## config.mk

```make
export PLATFORM = asap7
export DESIGN_NAME = mem_port_arbiter_flat
export DESIGN_NICKNAME = d
export VERILOG_FILES = /design/src/rtl/mem_port_arbiter_if.sv /design/src/rtl/mem_port_arbiter.sv /design/src/flat_wrapper.sv
export SDC_FILE = /design/constraint.sdc
export NUM_CORES = 1
export LEC_CHECK = 0
export BUFFER_PORTS_ARGS = -buffer_cell BUFx4_ASAP7_75t_R
export CAP_MARGIN = 0
export CORE_MARGIN = 1
export CORE_UTILIZATION = 32
export CORNER = BC
export CTS_BUF_LIST = BUFx16f_ASAP7_75t_R
export CTS_CLUSTER_DIAMETER = 10
export DETAILED_ROUTE_END_ITERATION = 7
export HOLD_SLACK_MARGIN = 8.0
export RECOVER_POWER = 100
export SLEW_MARGIN = 40
export SYNTH_ARGS = -nofsm -noshare
export SYNTH_HDL_FRONTEND = slang
export SYNTH_SLANG_ARGS = --single-unit
```

## constraint.sdc

```tcl
# times in ps, capacitances in fF
create_clock -name Clk1 -period 200 [get_ports Clk1]
set_input_delay 20 -clock Clk1 [delete_from_list [all_inputs] [get_ports Clk1]]
set_output_delay 20 -clock Clk1 [all_outputs]
set_load 10 [all_outputs]
```

## src/rtl/mem_port_arbiter_if.sv

```systemverilog
// Bus bundle between the two requesters, the arbiter and the external memory model.
// Signal names match the system memory port so the memory model binds directly.
interface mem_port_arbiter_if #(
    parameter int AW = 16,
    parameter int DW = 16
);
    logic          req0;
    logic          req1;
    logic          lock0;
    logic          lock1;
    logic          rd0;
    logic          rd1;
    logic          wr0;
    logic          wr1;
    logic [AW-1:0] addr0;
    logic [AW-1:0] addr1;
    logic [DW-1:0] wdata0;
    logic [DW-1:0] wdata1;
    logic          gnt0;
    logic          gnt1;
    logic [DW-1:0] rdata0;
    logic [DW-1:0] rdata1;
    logic          rvalid0;
    logic          rvalid1;
    logic          err;
    logic [AW-1:0] Addr;
    logic          RD;
    logic          WR;
    logic [DW-1:0] DataOut;
    logic [DW-1:0] DataIn;

    modport slave (
        input  req0, req1, lock0, lock1, rd0, rd1, wr0, wr1,
        input  addr0, addr1, wdata0, wdata1, DataIn,
        output gnt0, gnt1, rdata0, rdata1, rvalid0, rvalid1, err,
        output Addr, RD, WR, DataOut
    );

    modport master (
        output req0, req1, lock0, lock1, rd0, rd1, wr0, wr1,
        output addr0, addr1, wdata0, wdata1, DataIn,
        input  gnt0, gnt1, rdata0, rdata1, rvalid0, rvalid1, err,
        input  Addr, RD, WR, DataOut
    );
endinterface

```

## src/rtl/mem_port_arbiter.sv

```systemverilog
// Round-robin arbiter for the shared 16-bit memory port with burst locking,
// registered memory commands and one-cycle read-data return to the issuing owner.
module mem_port_arbiter #(
    parameter int AW        = 16,
    parameter int DW        = 16,
    parameter int MAX_BURST = 16
) (
    input  logic               Clk1,
    input  logic               Reset,
    mem_port_arbiter_if.slave  bus
);
    typedef enum logic [1:0] {
        IDLE = 2'd0,
        OWN0 = 2'd1,
        OWN1 = 2'd2
    } state_e;

    localparam logic [4:0] BURST_MAX = 5'(MAX_BURST);

    state_e        state_q,   state_d;
    logic          ptr_q,     ptr_d;
    logic [4:0]    cnt_q,     cnt_d;
    logic          gnt0_q,    gnt0_d;
    logic          gnt1_q,    gnt1_d;
    logic [AW-1:0] addr_q,    addr_d;
    logic [DW-1:0] dout_q,    dout_d;
    logic          rd_q,      rd_d;
    logic          wr_q,      wr_d;
    logic          rd_own_q,  rd_own_d;
    logic          rvalid0_q, rvalid0_d;
    logic          rvalid1_q, rvalid1_d;
    logic          err_q,     err_d;

    logic          own1_s;
    logic          own_req_s;
    logic          own_lock_s;
    logic          own_rd_s;
    logic          own_wr_s;
    logic          oth_req_s;
    logic [AW-1:0] own_addr_s;
    logic [DW-1:0] own_wdata_s;

    assign own1_s      = (state_q == OWN1);
    assign own_req_s   = own1_s ? bus.req1   : bus.req0;
    assign own_lock_s  = own1_s ? bus.lock1  : bus.lock0;
    assign own_rd_s    = own1_s ? bus.rd1    : bus.rd0;
    assign own_wr_s    = own1_s ? bus.wr1    : bus.wr0;
    assign oth_req_s   = own1_s ? bus.req0   : bus.req1;
    assign own_addr_s  = own1_s ? bus.addr1  : bus.addr0;
    assign own_wdata_s = own1_s ? bus.wdata1 : bus.wdata0;

    // Arbitration, release decision and command capture for the next edge.
    always_comb begin
        state_d   = state_q;
        ptr_d     = ptr_q;
        cnt_d     = cnt_q;
        gnt0_d    = 1'b0;
        gnt1_d    = 1'b0;
        addr_d    = addr_q;
        dout_d    = dout_q;
        rd_d      = 1'b0;
        wr_d      = 1'b0;
        rd_own_d  = rd_own_q;
        err_d     = err_q;
        rvalid0_d = rd_q & ~rd_own_q;
        rvalid1_d = rd_q &  rd_own_q;

        case (state_q)
            IDLE: begin
                // ptr_q holds the last-served requester; requester 0 wins ties unless it was last
                if (bus.req0 && (!bus.req1 || ptr_q)) begin
                    state_d = OWN0;
                    ptr_d   = 1'b0;
                    cnt_d   = 5'd0;
                    gnt0_d  = 1'b1;
                end else if (bus.req1) begin
                    state_d = OWN1;
                    ptr_d   = 1'b1;
                    cnt_d   = 5'd0;
                    gnt1_d  = 1'b1;
                end else begin
                    state_d = IDLE;
                end
            end
            OWN0, OWN1: begin
                if (!own_req_s || ((cnt_q == BURST_MAX) && !own_lock_s && oth_req_s)) begin
                    state_d = IDLE;
                end else begin
                    gnt0_d = ~own1_s;
                    gnt1_d =  own1_s;
                    if (own_rd_s || own_wr_s) begin
                        addr_d   = own_addr_s;
                        dout_d   = own_wdata_s;
                        rd_d     = own_rd_s & ~own_wr_s;
                        wr_d     = own_wr_s;
                        rd_own_d = own1_s;
                        if (cnt_q != BURST_MAX) begin
                            cnt_d = cnt_q + 5'd1;
                        end else begin
                            cnt_d = cnt_q;
                        end
                        if (own_rd_s && own_wr_s) begin
                            err_d = 1'b1;
                        end else begin
                            err_d = err_q;
                        end
                    end else begin
                        cnt_d = cnt_q;
                    end
                end
            end
            default: begin
                state_d = IDLE;
            end
        endcase
    end

    // State and output registers with synchronous active-low reset.
    always_ff @(posedge Clk1) begin
        if (!Reset) begin
            state_q   <= IDLE;
            ptr_q     <= 1'b1;
            cnt_q     <= 5'd0;
            gnt0_q    <= 1'b0;
            gnt1_q    <= 1'b0;
            addr_q    <= '0;
            dout_q    <= '0;
            rd_q      <= 1'b0;
            wr_q      <= 1'b0;
            rd_own_q  <= 1'b0;
            rvalid0_q <= 1'b0;
            rvalid1_q <= 1'b0;
            err_q     <= 1'b0;
        end else begin
            state_q   <= state_d;
            ptr_q     <= ptr_d;
            cnt_q     <= cnt_d;
            gnt0_q    <= gnt0_d;
            gnt1_q    <= gnt1_d;
            addr_q    <= addr_d;
            dout_q    <= dout_d;
            rd_q      <= rd_d;
            wr_q      <= wr_d;
            rd_own_q  <= rd_own_d;
            rvalid0_q <= rvalid0_d;
            rvalid1_q <= rvalid1_d;
            err_q     <= err_d;
        end
    end

    assign bus.gnt0    = gnt0_q;
    assign bus.gnt1    = gnt1_q;
    assign bus.Addr    = addr_q;
    assign bus.DataOut = dout_q;
    assign bus.RD      = rd_q;
    assign bus.WR      = wr_q;
    assign bus.rvalid0 = rvalid0_q;
    assign bus.rvalid1 = rvalid1_q;
    assign bus.err     = err_q;
    // Read data is shared; rvalidN alone identifies the recipient.
    assign bus.rdata0  = bus.DataIn;
    assign bus.rdata1  = bus.DataIn;
endmodule

```

## src/flat_wrapper.sv

```systemverilog
// flat-port wrapper written by rule: the top's interface ports become plain ports
module mem_port_arbiter_flat 
#(
    parameter int AW        = 16,
    parameter int DW        = 16,
    parameter int MAX_BURST = 16
)
  (Clk1, Reset, bus_req0, bus_req1, bus_lock0, bus_lock1, bus_rd0, bus_rd1, bus_wr0, bus_wr1, bus_addr0, bus_addr1, bus_wdata0, bus_wdata1, bus_DataIn, bus_gnt0, bus_gnt1, bus_rdata0, bus_rdata1, bus_rvalid0, bus_rvalid1, bus_err, bus_Addr, bus_RD, bus_WR, bus_DataOut);
  mem_port_arbiter_if #(.AW(AW), .DW(DW)) bus_i ();
  input  logic Clk1;
  input  logic Reset;
  input wire logic [$bits(bus_i.req0)-1:0] bus_req0;
  input wire logic [$bits(bus_i.req1)-1:0] bus_req1;
  input wire logic [$bits(bus_i.lock0)-1:0] bus_lock0;
  input wire logic [$bits(bus_i.lock1)-1:0] bus_lock1;
  input wire logic [$bits(bus_i.rd0)-1:0] bus_rd0;
  input wire logic [$bits(bus_i.rd1)-1:0] bus_rd1;
  input wire logic [$bits(bus_i.wr0)-1:0] bus_wr0;
  input wire logic [$bits(bus_i.wr1)-1:0] bus_wr1;
  input wire logic [$bits(bus_i.addr0)-1:0] bus_addr0;
  input wire logic [$bits(bus_i.addr1)-1:0] bus_addr1;
  input wire logic [$bits(bus_i.wdata0)-1:0] bus_wdata0;
  input wire logic [$bits(bus_i.wdata1)-1:0] bus_wdata1;
  input wire logic [$bits(bus_i.DataIn)-1:0] bus_DataIn;
  output wire logic [$bits(bus_i.gnt0)-1:0] bus_gnt0;
  output wire logic [$bits(bus_i.gnt1)-1:0] bus_gnt1;
  output wire logic [$bits(bus_i.rdata0)-1:0] bus_rdata0;
  output wire logic [$bits(bus_i.rdata1)-1:0] bus_rdata1;
  output wire logic [$bits(bus_i.rvalid0)-1:0] bus_rvalid0;
  output wire logic [$bits(bus_i.rvalid1)-1:0] bus_rvalid1;
  output wire logic [$bits(bus_i.err)-1:0] bus_err;
  output wire logic [$bits(bus_i.Addr)-1:0] bus_Addr;
  output wire logic [$bits(bus_i.RD)-1:0] bus_RD;
  output wire logic [$bits(bus_i.WR)-1:0] bus_WR;
  output wire logic [$bits(bus_i.DataOut)-1:0] bus_DataOut;
  assign bus_i.req0 = bus_req0;
  assign bus_i.req1 = bus_req1;
  assign bus_i.lock0 = bus_lock0;
  assign bus_i.lock1 = bus_lock1;
  assign bus_i.rd0 = bus_rd0;
  assign bus_i.rd1 = bus_rd1;
  assign bus_i.wr0 = bus_wr0;
  assign bus_i.wr1 = bus_wr1;
  assign bus_i.addr0 = bus_addr0;
  assign bus_i.addr1 = bus_addr1;
  assign bus_i.wdata0 = bus_wdata0;
  assign bus_i.wdata1 = bus_wdata1;
  assign bus_i.DataIn = bus_DataIn;
  assign bus_gnt0 = bus_i.gnt0;
  assign bus_gnt1 = bus_i.gnt1;
  assign bus_rdata0 = bus_i.rdata0;
  assign bus_rdata1 = bus_i.rdata1;
  assign bus_rvalid0 = bus_i.rvalid0;
  assign bus_rvalid1 = bus_i.rvalid1;
  assign bus_err = bus_i.err;
  assign bus_Addr = bus_i.Addr;
  assign bus_RD = bus_i.RD;
  assign bus_WR = bus_i.WR;
  assign bus_DataOut = bus_i.DataOut;
  mem_port_arbiter #(.AW(AW), .DW(DW), .MAX_BURST(MAX_BURST)) u_core (.Clk1(Clk1), .Reset(Reset), .bus(bus_i));
endmodule
```

# [Yosys cells after proc, flatten, opt, wreduce, memory -nomap -nowiden]
# Index checks and enable logic that the tools add are counted.
[word_totals] regBits=48 inputBits=90 word_cells=78
[op_classes] addsub=1 n_eq_ne=9 muxes=26 bitwise=10 n_reduce_logical=19
[op_table] operator="16-bit two-way mux" n=2
[op_table] operator="5-bit two-way mux" n=5
[op_table] operator="1-bit two-way mux" n=12
[op_table] operator="5-bit case mux with 2 select lines" n=1
[op_table] operator="1-bit inverter" n=7
[op_table] operator="2-bit two-way mux" n=3
[op_table] operator="2-bit by 1-bit inequality test with 1-bit output, second input constant" n=3
[op_table] operator="5-bit by 1-bit adder with 5-bit output, second input constant" n=1
[op_table] operator="5-bit equality test, second input constant" n=1
[op_table] operator="5-bit inequality test, second input constant" n=1
[op_table] operator="5-bit AND reduction" n=1
[op_table] operator="1-bit logical AND" n=4
[op_table] operator="1-bit case mux with 2 select lines" n=2
[op_table] operator="2-bit case mux with 2 select lines" n=1
[op_table] operator="4-bit AND reduction" n=1
[op_table] operator="2-bit nonzero test" n=2
[op_table] operator="4-bit OR reduction" n=1
[op_table] operator="1-bit bitwise AND" n=3
[op_table] operator="1-bit logical NOT" n=3
[op_table] operator="1-bit logical OR" n=3
[op_table] operator="3-bit by 2-bit inequality test with 1-bit output, second input constant" n=1
[op_table] operator="3-bit AND reduction" n=1
[op_table] operator="2-bit by 1-bit equality test with 1-bit output, second input constant" n=1
[op_table] operator="2-bit equality test, second input constant" n=1
[op_table] operator="other kinds (4)" n=4

# [Longest topological paths before layout]
# Gate-level depths: netlist of the first run.
[logic_depth] depth_word=8 ltp_mapped=8 mapped_depth_nobuf=6

# [Worst setup path after synthesis of the first run]
# No wires, ideal clock.
[synth_path] kind="register to register" from="register u_core.state_q[1]" to="register u_core.addr_q[10] (netlist: u_core.bus.Addr[10])" t_arrival_ps=206.2 path_slack_ps=-16.3 path_stages_with_launch=9 path_cell_list="DFFHQNx1 > INVx1 > BUFx6f > AO21x1 > OA211x2 > BUFx3 > BUFx2 > AO21x1 > OA211x2"
[synth_between] elab_chain_cells=8 word_cells_on_any_way=17 cone_classes="eq/ne (2); mux (6); bitwise (1); reduce/logical (8)"
[synth_rtl] item="start: declaration" line="mem_port_arbiter.sv:20" rtl="state_e state_q, state_d;"
[synth_rtl] item="start signal: assignment" line="mem_port_arbiter.sv:135" rtl="state_q <= state_d;"
[synth_rtl] item="2-bit equality test" line="mem_port_arbiter.sv:43, mem_port_arbiter.sv:68"
[synth_rtl] item="1-bit two-way mux" line="mem_port_arbiter.sv:45" rtl="assign own_lock_s = own1_s ? bus.lock1 : bus.lock0;"
[synth_rtl] item="1-bit logical NOT" line="mem_port_arbiter.sv:86" rtl="if (!own_req_s || ((cnt_q == BURST_MAX) && !own_lock_s && oth_req_s)) begin"
[synth_rtl] item="1-bit logical AND (2 in series)" line="mem_port_arbiter.sv:86"
[synth_rtl] item="1-bit logical OR" line="mem_port_arbiter.sv:86"
[synth_rtl] item="1-bit inverter (no line)"
[synth_rtl] item="3-bit AND reduction (no line)"
[synth_rtl] item="end signal: assignment" line="mem_port_arbiter.sv:140" rtl="addr_q <= addr_d;"
[synth_rtl] item="end: declaration" line="mem_port_arbiter.sv:25" rtl="logic [AW-1:0] addr_q, addr_d;"
# Parallel ways exist; a longest one is shown, timed or not.
# A chain may end at the register's enable or synchronous reset.

# [Worst setup path in the final report of the first run]
[layout_path] from="register u_core.cnt_q[0]" to="register u_core.addr_q[10] (netlist: u_core.bus.Addr[10])"
[layout_between] elab_chain_cells=6
[layout_rtl] item="start: declaration" line="mem_port_arbiter.sv:22" rtl="logic [4:0] cnt_q, cnt_d;"
[layout_rtl] item="start signal: assignment" line="mem_port_arbiter.sv:137" rtl="cnt_q <= cnt_d;"
[layout_rtl] item="5-bit equality test" line="mem_port_arbiter.sv:86"
[layout_rtl] item="1-bit logical AND (2 in series)" line="mem_port_arbiter.sv:86"
[layout_rtl] item="1-bit logical OR" line="mem_port_arbiter.sv:86"
[layout_rtl] item="1-bit inverter (no line)"
[layout_rtl] item="3-bit AND reduction (no line)"
# Every way passes these cells.

==> impl_metrics.tcl, run 1 <==
set metrics [dict create \
    core_area_um2 119 \
    slew_viol_final 0 \
    root_buffer "BUFx16f" \
    drcViolationCount 0 \
    total_power_mw 1.18 \
    netlist_area_um2 39.1 \
    grt_max_degree 31 \
    synth-xor-area-share_pct 0.410 \
    stdcell_count 523 \
    swShare_pct 28.5 \
    layout-drive-gt1-share_pct 47.4 \
    final_util_pct 44.3 \
    clockBufferDepth 2 \
    ys_seq_area_share_pct 35.8 \
    cts_tree "done" \
    die_w_um 13.1 \
    rsz0062_at_grt "yes" \
    synth_compound_area_share_pct 30.5 \
    status "finished with violations" \
    synth_simple_gate_area_share_pct 15.7 \
    vias_per_cell 6.51 \
    syn_inst 348 \
    worstPathArrival_ps 236 \
    grt_util_m3_pct 13.2 \
    endpoint_kind "flip-flop" \
    layout_commonest_cell "BUFx4" \
    grt-ovfl-total 0 \
    dp.cells 509 \
    wl_um 980 \
    yosysTopAreaCellShare_pct 35.8 \
    synthDominantAreaCellType "DFFHQNx1" \
    fmax_ghz 4.80 \
    crit_slowest_cell "OR5x2" \
    antennaDiodeCount 0 \
    synthDistinctLibCells 27 \
    grt_pass1_vias 3280 \
    power_switching_mw 0.338 \
    cp_cell_sequence "INVx2 > OR5x1 > OR5x2 > BUFx10 > AO21x1 > OA211x2" \
    hold_violations 0 \
    p_seq_share_pct 34.9 \
    fin_crit_sh_pct 104 \
    use_m4_pct 2.21 \
    timing.final.crit_period_ps 208 \
    cp_max_fo 30 \
    htreeDepth 2 \
    numClockSinks 48 \
    dp_slack_ps -12.6 \
    fp.dieH_um 13.1 \
    die_area_um2 171 \
    min_path_type "input pin to flip-flop" \
    ys_warn_count 1 \
    critPathRequiredTime_ps 228 \
    synth_comb_area_leader "compound AO/OA/AOI/OAI gates" \
    avgRoutedWirePerCell_um 1.87 \
    power.density_nw_per_um2 22500 \
    fin_hold_ws_ps 17.6 \
    fill_cells 640 \
    synth_nets 438 \
    drt_iter0_drc 47 \
    synthAdderAreaFrac_pct 0 \
    clock_latency_ps 32 \
    postRouteAntennaNets 0 \
    leakage_nw 36.8 \
    layout_common_cells "BUFx4, AO21x1, INVx1, DFFHQNx1, AND3x1" \
    pwr-share-clk_pct 35.6 \
    areaGrowthSynthToFinish_pct 34.7 \
    crit_family "simple AND/OR/NAND/NOR gates" \
    m2_usage_pct 15.6 \
    grt_util_all_layers_pct 6.92 \
    fin_skew_ps 2.61 \
    port_buffers 112 \
    worst_slack_ps -8.39 \
    setup_viol 31 \
    path_clk_slew_ps 11 \
    startpoint_type "flip-flop" \
    combPwrFrac_pct 29.5 \
    grt_pass1_wl_um 1520 \
    place.detailed.hpwl_um 751 \
    peakVddDrop_mv 9.92 \
    fin_nets 532 \
    synth.avg_cell_area_um2 0.112 \
    max_slew_margin_pct 82.9 \
    ys_ff_latch 48 \
    crit_buf_inv 2 \
    gp_congestion 0.534 \
    grt.busiest_layer "M2" \
    worstSetupPathType "flip-flop to flip-flop" \
    io-pin-count 161 \
    numCtsBuffers 5 \
    initial_core_util_pct 32.9 \
    ys.flop_type "DFFHQNx1" \
    violations "negative setup slack" \
    maxCapViolations 0 \
    row_count 40 \
    num_vias 3406 \
    synthArstFlopShare_pct 0 \
    cellInternalPower_mw 0.846 \
    ys_top_cells_by_area "DFFHQNx1, AO21x1, OA211x2" \
    dr.pass1.iters 4 \
    tightest_slew_ps 54.8 \
    max_stage_delay_ps 43 \
]
cell families after synthesis:
kind of cell / Yosys count
AO/OA/AOI/OAI: 120
XOR/XNOR: 1
buffers and inverters: 111
flip-flops: 48
AND/OR/NAND/NOR: 68
routing by layer:
layer | vias to the layer above | routed length, µm
M4 | 111 | 95
M3 | 199 | 448
M2 | 1737 | 374
M1 | 1350 | -
M6 | 0 | 0
M7 | - | 0
M5 | 9 | 61
flip-flops by register name, indices dropped and copies added, names as in the netlist:
signal / cells
u_core.bus.err: 1
u_core.ptr_q: 1
u_core.cnt_q: 5
u_core.bus.rvalid1: 1
u_core.bus.gnt1: 1
u_core.bus.gnt0: 1
u_core.bus.RD: 1
u_core.bus.DataOut: 16
u_core.bus.rvalid0: 1
u_core.bus.WR: 1
u_core.bus.Addr: 16
u_core.rd_own_q: 1
u_core.state_q: 2
timing repair:
item,CTS,global route
endpoints found under the hold margin,1,0
cloned,0,0
pin swaps,4,4
hold buffers,1,0
endpoints found under the setup margin,35,42
setup buffers,3,2
resized for setup,3,2
synth_stat cells, types with 4 or more instances:
library cell / number
AND2x2: 9
AND3x1: 43
AO32x1: 5
DFFHQNx1: 48
BUFx2: 50
BUFx3: 8
AO21x1: 72
OA211x2: 34
INVx1: 50
OA21x2: 4
power by group through the flow:
stage / registers [mW] / logic [mW] / clock network, mW
5_1_grt: 0.413 / 0.363 / 0.437
3_3_place_gp: 0.423 / 0.360 / 0
6_report: 0.413 / 0.350 / 0.422
2_1_floorplan: 0.423 / 0.310 / 0
3_5_place_dp: 0.423 / 0.362 / 0
4_1_cts: 0.414 / 0.365 / 0.424
through the flow:
step,TNS (ps),area (µm²)
4_1_cts,-274,53.6
3_5_place_dp,-343,51.1
6_report,-160,52.7
3_3_place_gp,-316,51.1
2_1_floorplan,-321,39.5
5_1_grt,-200,52.7
final timing paths:
kind                   start                  end  slack, ps  depth (start not counted)
max          u_core.cnt_q[0]  u_core.bus.Addr[10]         -8                          6
min                    Reset      u_core.bus.gnt1         18                          2
max reg2reg  u_core.cnt_q[0]  u_core.bus.Addr[10]         -8                          6
min reg2reg  u_core.rd_own_q   u_core.bus.rvalid0         41                          1
cell type report:
type                    instances  area (µm²)  share of cell area [%]
repair buffers                147        13.7                    26.1
clock inverters                 2       0.102                   0.194
clock buffers                   6        1.92                    3.65
flip-flops and latches         48        14.0                    26.6
well taps                      80        2.33                    4.43
inverters                      51        2.27                    4.32
multi-input cells             189        18.3                    34.8
Note: power is estimated with default switching activity, not from simulation.
==> run 2: changes to the inputs <==
Settings changed: SKIP_CTS_REPAIR_TIMING set to 1.
==> run 2 against run 1 <==
The flow still finishes with violations (negative setup slack). Sequential power is essentially flat. Total power shrank 0.12%. Largest power group unchanged. Cell area shrank 0.22%. Die area is the same. Register-to-register slack lost 6 ps. Setup slack lost 6.1 ps. Sequential cell count is the same. Via count shrank 0.59%. Combinational power is essentially flat. Worst hold slack lost 8.6 ps.
==> impl_metrics.tcl, run 2 (same netlist as run 1, synthesis figures left out) <==
set metrics [dict create \
    total_power_mw 1.18 \
    power_switching_mw 0.336 \
    maxCapViolations 0 \
    pwr-share-clk_pct 35.5 \
    avgRoutedWirePerCell_um 1.88 \
    tns_ps -363 \
    path_clk_slew_ps 10 \
    grt_pass1_wl_um 1510 \
    place.detailed.hpwl_um 751 \
    antennaDiodeCount 0 \
    grt_pass1_vias 3255 \
    fin_hold_ws_ps 8.99 \
    htreeDepth 2 \
    drcViolationCount 0 \
    cp.depth 6 \
    multi_input_area_um2 18.3 \
    power.density_nw_per_um2 22500 \
    gp_congestion 0.534 \
    cp_cell_sequence "INVx1 > OR5x1 > OR5x2 > BUFx10 > AO21x1 > OA211x2" \
    clockBufferDepth 2 \
    die_w_um 13.1 \
    cp_max_fo 30 \
    cts_tree "done" \
    tightest_slew_ps 69.6 \
    swShare_pct 28.4 \
    layout_common_cells "BUFx4, AO21x1, INVx1, DFFHQNx1, AND3x1" \
    crit_buf_inv 2 \
    timing.final.crit_period_ps 214 \
    die_area_um2 171 \
    numCtsBuffers 5 \
    fmax_ghz 4.66 \
    worstHoldPathCells 2 \
    violations "negative setup slack" \
    rsz0062_at_grt "yes" \
    areaGrowthSynthToFinish_pct 34.4 \
    grt_util_all_layers_pct 6.87 \
    vias_per_cell 6.50 \
    hold_violations 0 \
    grt-ovfl-total 0 \
    fin_crit_sh_pct 107 \
    row_count 40 \
    grt_max_degree 31 \
    fin_skew_ps 2.40 \
    num_vias 3386 \
    port_buffers 112 \
    setup_viol 38 \
    io-pin-count 161 \
    rr_worst_depth 6 \
    numClockSinks 48 \
    combPwrFrac_pct 29.5 \
    critPathRequiredTime_ps 227 \
    worstPathArrival_ps 242 \
    fill_cells 638 \
    wl_um 978 \
    core_area_um2 119 \
    drt_iter0_drc 52 \
    dr.pass1.iters 2 \
    worstSetupPathType "flip-flop to flip-flop" \
    min_path_type "input pin to flip-flop" \
    peakVddDrop_mv 9.90 \
    clock_latency_ps 32 \
    leakage_nw 36.7 \
    startpoint_type "flip-flop" \
    max_slew_margin_pct 78.3 \
    layout_commonest_cell "BUFx4" \
    postRouteAntennaNets 0 \
    slew_viol_final 0 \
    crit_slowest_cell "OR5x2" \
    layout-drive-gt1-share_pct 47.2 \
    p_seq_share_pct 34.9 \
    worst_slack_ps -14.4 \
    max_stage_delay_ps 47 \
    endpoint_kind "flip-flop" \
    seq_area_um2 14.0 \
    status "finished with violations" \
    cellInternalPower_mw 0.846 \
    fp.dieH_um 13.1 \
    root_buffer "BUFx16f" \
    initial_core_util_pct 32.9 \
    fin_nets 530 \
    crit_family "simple AND/OR/NAND/NOR gates" \
]
[run 2: cell types whose count changed in the layout (fill, tap and decap cells not counted)]
cell,before,now
BUFx3,27,24
BUFx6f,5,6
[run 2: worst paths after layout]
path	startpoint	endpoint	slack, ps
min reg2reg	u_core.rd_own_q	u_core.bus.rvalid0	41
max reg2reg	u_core.cnt_q[1]	u_core.bus.Addr[7]	-14
max	u_core.cnt_q[1]	u_core.bus.Addr[7]	-14
min	bus_req1	u_core.bus.gnt1	9
[run 2: power groups by stage]
stage / Clock (mW) / Combinational, mW / Sequential, mW
after detailed placement: 0 / 0.362 / 0.423
after global routing: 0.437 / 0.363 / 0.413
after CTS: 0.424 / 0.363 / 0.414
final: 0.420 / 0.349 / 0.413
after global placement: 0 / 0.360 / 0.423
after floorplan: 0 / 0.310 / 0.423
[run 2: area by class of cell]
class,instances,area share (%)
inverters,51,4.32
clock buffers,6,3.66
multi-input cells,189,34.8
flip-flops and latches,48,26.6
clock inverters,2,0.194
repair buffers,145,25.9
well taps,80,4.44
[run 2: routing by layer]
layer  global-route usage (%)  vias up  wire length, µm
M3                       13.2      212              446
M4                       2.26      111              105
M1                          -     1346                -
M6                      0.113        0                0
M7                          0        -                0
M5                       2.85        9               61
M2                       15.2     1708              363
[run 2: stage by stage]
| step | util [%] | setup slack [ps] | instance area [µm²] | std cells |
|---|---|---|---|---|
| 6_report | 44.2 | -14.4 | 52.6 | 521 |
| 5_1_grt | 44.2 | -14.3 | 52.6 | 521 |
| 4_1_cts | 44.7 | -12.9 | 53.2 | 517 |
| 3_5_place_dp | 43.0 | -12.6 | 51.1 | 509 |
| 3_3_place_gp | 43.0 | -10.2 | 51.1 | 509 |
| 2_1_floorplan | - | -10.1 | 39.5 | 348 |
==> run 3: changes to the inputs <==
Settings changed: REMOVE_ABC_BUFFERS set to 1.
==> run 3 against run 2 <==
The flow still finishes with violations (negative setup slack). Global-route usage rose by 0.22 points. Sequential share of layout area rose by 0.45 points. Combinational power barely moved. Fmax rose by 5.6%. Largest power group is now sequential cells.
==> impl_metrics.tcl, run 3 (same netlist as run 1, synthesis figures left out) <==
set metrics [dict create \
    startpoint_type "flip-flop" \
    grt_max_degree 47 \
    slew_viol_final 0 \
    maxCapViolations 0 \
    fin_skew_ps 2.23 \
    grt_pass1_vias 3388 \
    wl_um 994 \
    path_clk_slew_ps 9 \
    tns_ps -40.4 \
    io-pin-count 161 \
    clock_latency_ps 32 \
    dp_slack_ps -14.5 \
    antennaDiodeCount 0 \
    grt_pass1_wl_um 1560 \
    cp-startpoint "u_core.cnt_q[3]" \
    total_power_mw 1.14 \
    max_stage_delay_ps 45 \
    dp.cells 506 \
    rr_worst_depth 6 \
    timing.final.crit_period_ps 203 \
    fmax_ghz 4.92 \
    worstHoldPathCells 2 \
    hold_path_end "u_core.bus.gnt1" \
    dr.pass1.iters 3 \
    tightest_slew_ps 71.6 \
    clockBufferDepth 2 \
    grt_util_all_layers_pct 7.09 \
    critPathRequiredTime_ps 223 \
    vias_per_cell 6.45 \
    r2r-start "u_core.cnt_q[3]" \
    avgRoutedWirePerCell_um 1.94 \
    gp_congestion 0.539 \
    drcViolationCount 0 \
    r2r_slack_ps -3 \
    hold_violations 0 \
    core_area_um2 119 \
    numCtsBuffers 5 \
    fill_cells 606 \
    max_slew_margin_pct 77.6 \
    postRouteAntennaNets 0 \
    fin_crit_sh_pct 102 \
    final_util_pct 43.4 \
    rsz0062_at_grt "yes" \
    cp_cell_sequence "INVx2 > OR5x1 > OR5x2 > NAND2x2 > BUFx6f > OA211x2" \
    die_area_um2 171 \
    violations "negative setup slack" \
    row_count 40 \
    drt_iter0_drc 45 \
    stdcell_count 513 \
    layout-drive-gt1-share_pct 46.0 \
    cts_tree "done" \
    layout_commonest_cell "BUFx4" \
    grt-ovfl-total 0 \
    initial_core_util_pct 32.9 \
    die_w_um 13.1 \
    hp-start "bus_req1" \
    htreeDepth 2 \
    worst_slack_ps -3.06 \
    fin_nets 523 \
    status "finished with violations" \
    cp_max_fo 16 \
    leakage_nw 35.7 \
    root_buffer "BUFx16f" \
    worstPathArrival_ps 226 \
    peakVddDrop_mv 9.11 \
    worstSetupPathType "flip-flop to flip-flop" \
    endpoint_kind "flip-flop" \
    setup_viol 31 \
    numClockSinks 48 \
    place.detailed.hpwl_um 773 \
    min_path_type "input pin to flip-flop" \
    layout_common_cells "BUFx4, AO21x1, INVx1, DFFHQNx1, AND3x1" \
    fp.dieH_um 13.1 \
    reg2reg_to "u_core.bus.DataOut[0]" \
    port_buffers 112 \
    num_vias 3308 \
    areaGrowthSynthToFinish_pct 32.0 \
    power.density_nw_per_um2 22000 \
    crit_slowest_cell "OR5x2" \
]
run 3: worst max path at each step:
stage,end,cells after the start,slack [ps]
6_report,u_core.bus.DataOut[0],6,-3
5_1_grt,u_core.bus.DataOut[0],6,-8
4_1_cts,u_core.bus.DataOut[12],6,-9
3_5_place_dp,u_core.bus.Addr[10],6,-14
3_3_place_gp,u_core.bus.Addr[6],6,-12
2_1_floorplan,u_core.cnt_q[3],6,-173
run 3: layout make-up:
class	count	area, µm²	area share (%)
Tap cell	80	2.33	4.51
Sequential cell	48	14.0	27.1
Inverter	51	2.26	4.37
Multi-Input combinational cell	189	18.3	35.5
Clock buffer	5	1.60	3.10
Clock inverter	2	0.160	0.310
Timing Repair Buffer	138	13.0	25.1
run 3: worst max-delay path: cells and delay by family (launching register included):
family                 cells  cell delay [ps]
AO/OA/AOI/OAI              1               21
buffers and inverters      2               27
flip-flops                 1               43
AND/OR/NAND/NOR            3               99
run 3: through the flow:
step                cell area, µm²  hold slack (ps)
global route                  51.7             8.74
CTS                           52.6             8.40
floorplan                     34.5             19.5
detailed placement            50.8             40.4
global placement              50.8             40.4
finish                        51.7             8.57
run 3: power by group:
| group | switching [mW] | internal [mW] |
|---|---|---|
| Sequential | 0.00848 | 0.403 |
| Clock | 0.145 | 0.233 |
| Combinational | 0.181 | 0.164 |
| Total | 0.334 | 0.801 |
run 3: layer usage:
metal	vias to the layer above	track usage (%)	routed length, µm
M7	-	0	0
M1	1331	-	-
M5	33	1.92	55
M2	1639	14.4	368
M4	93	3.79	112
M6	4	1.84	23
M3	208	13.6	434
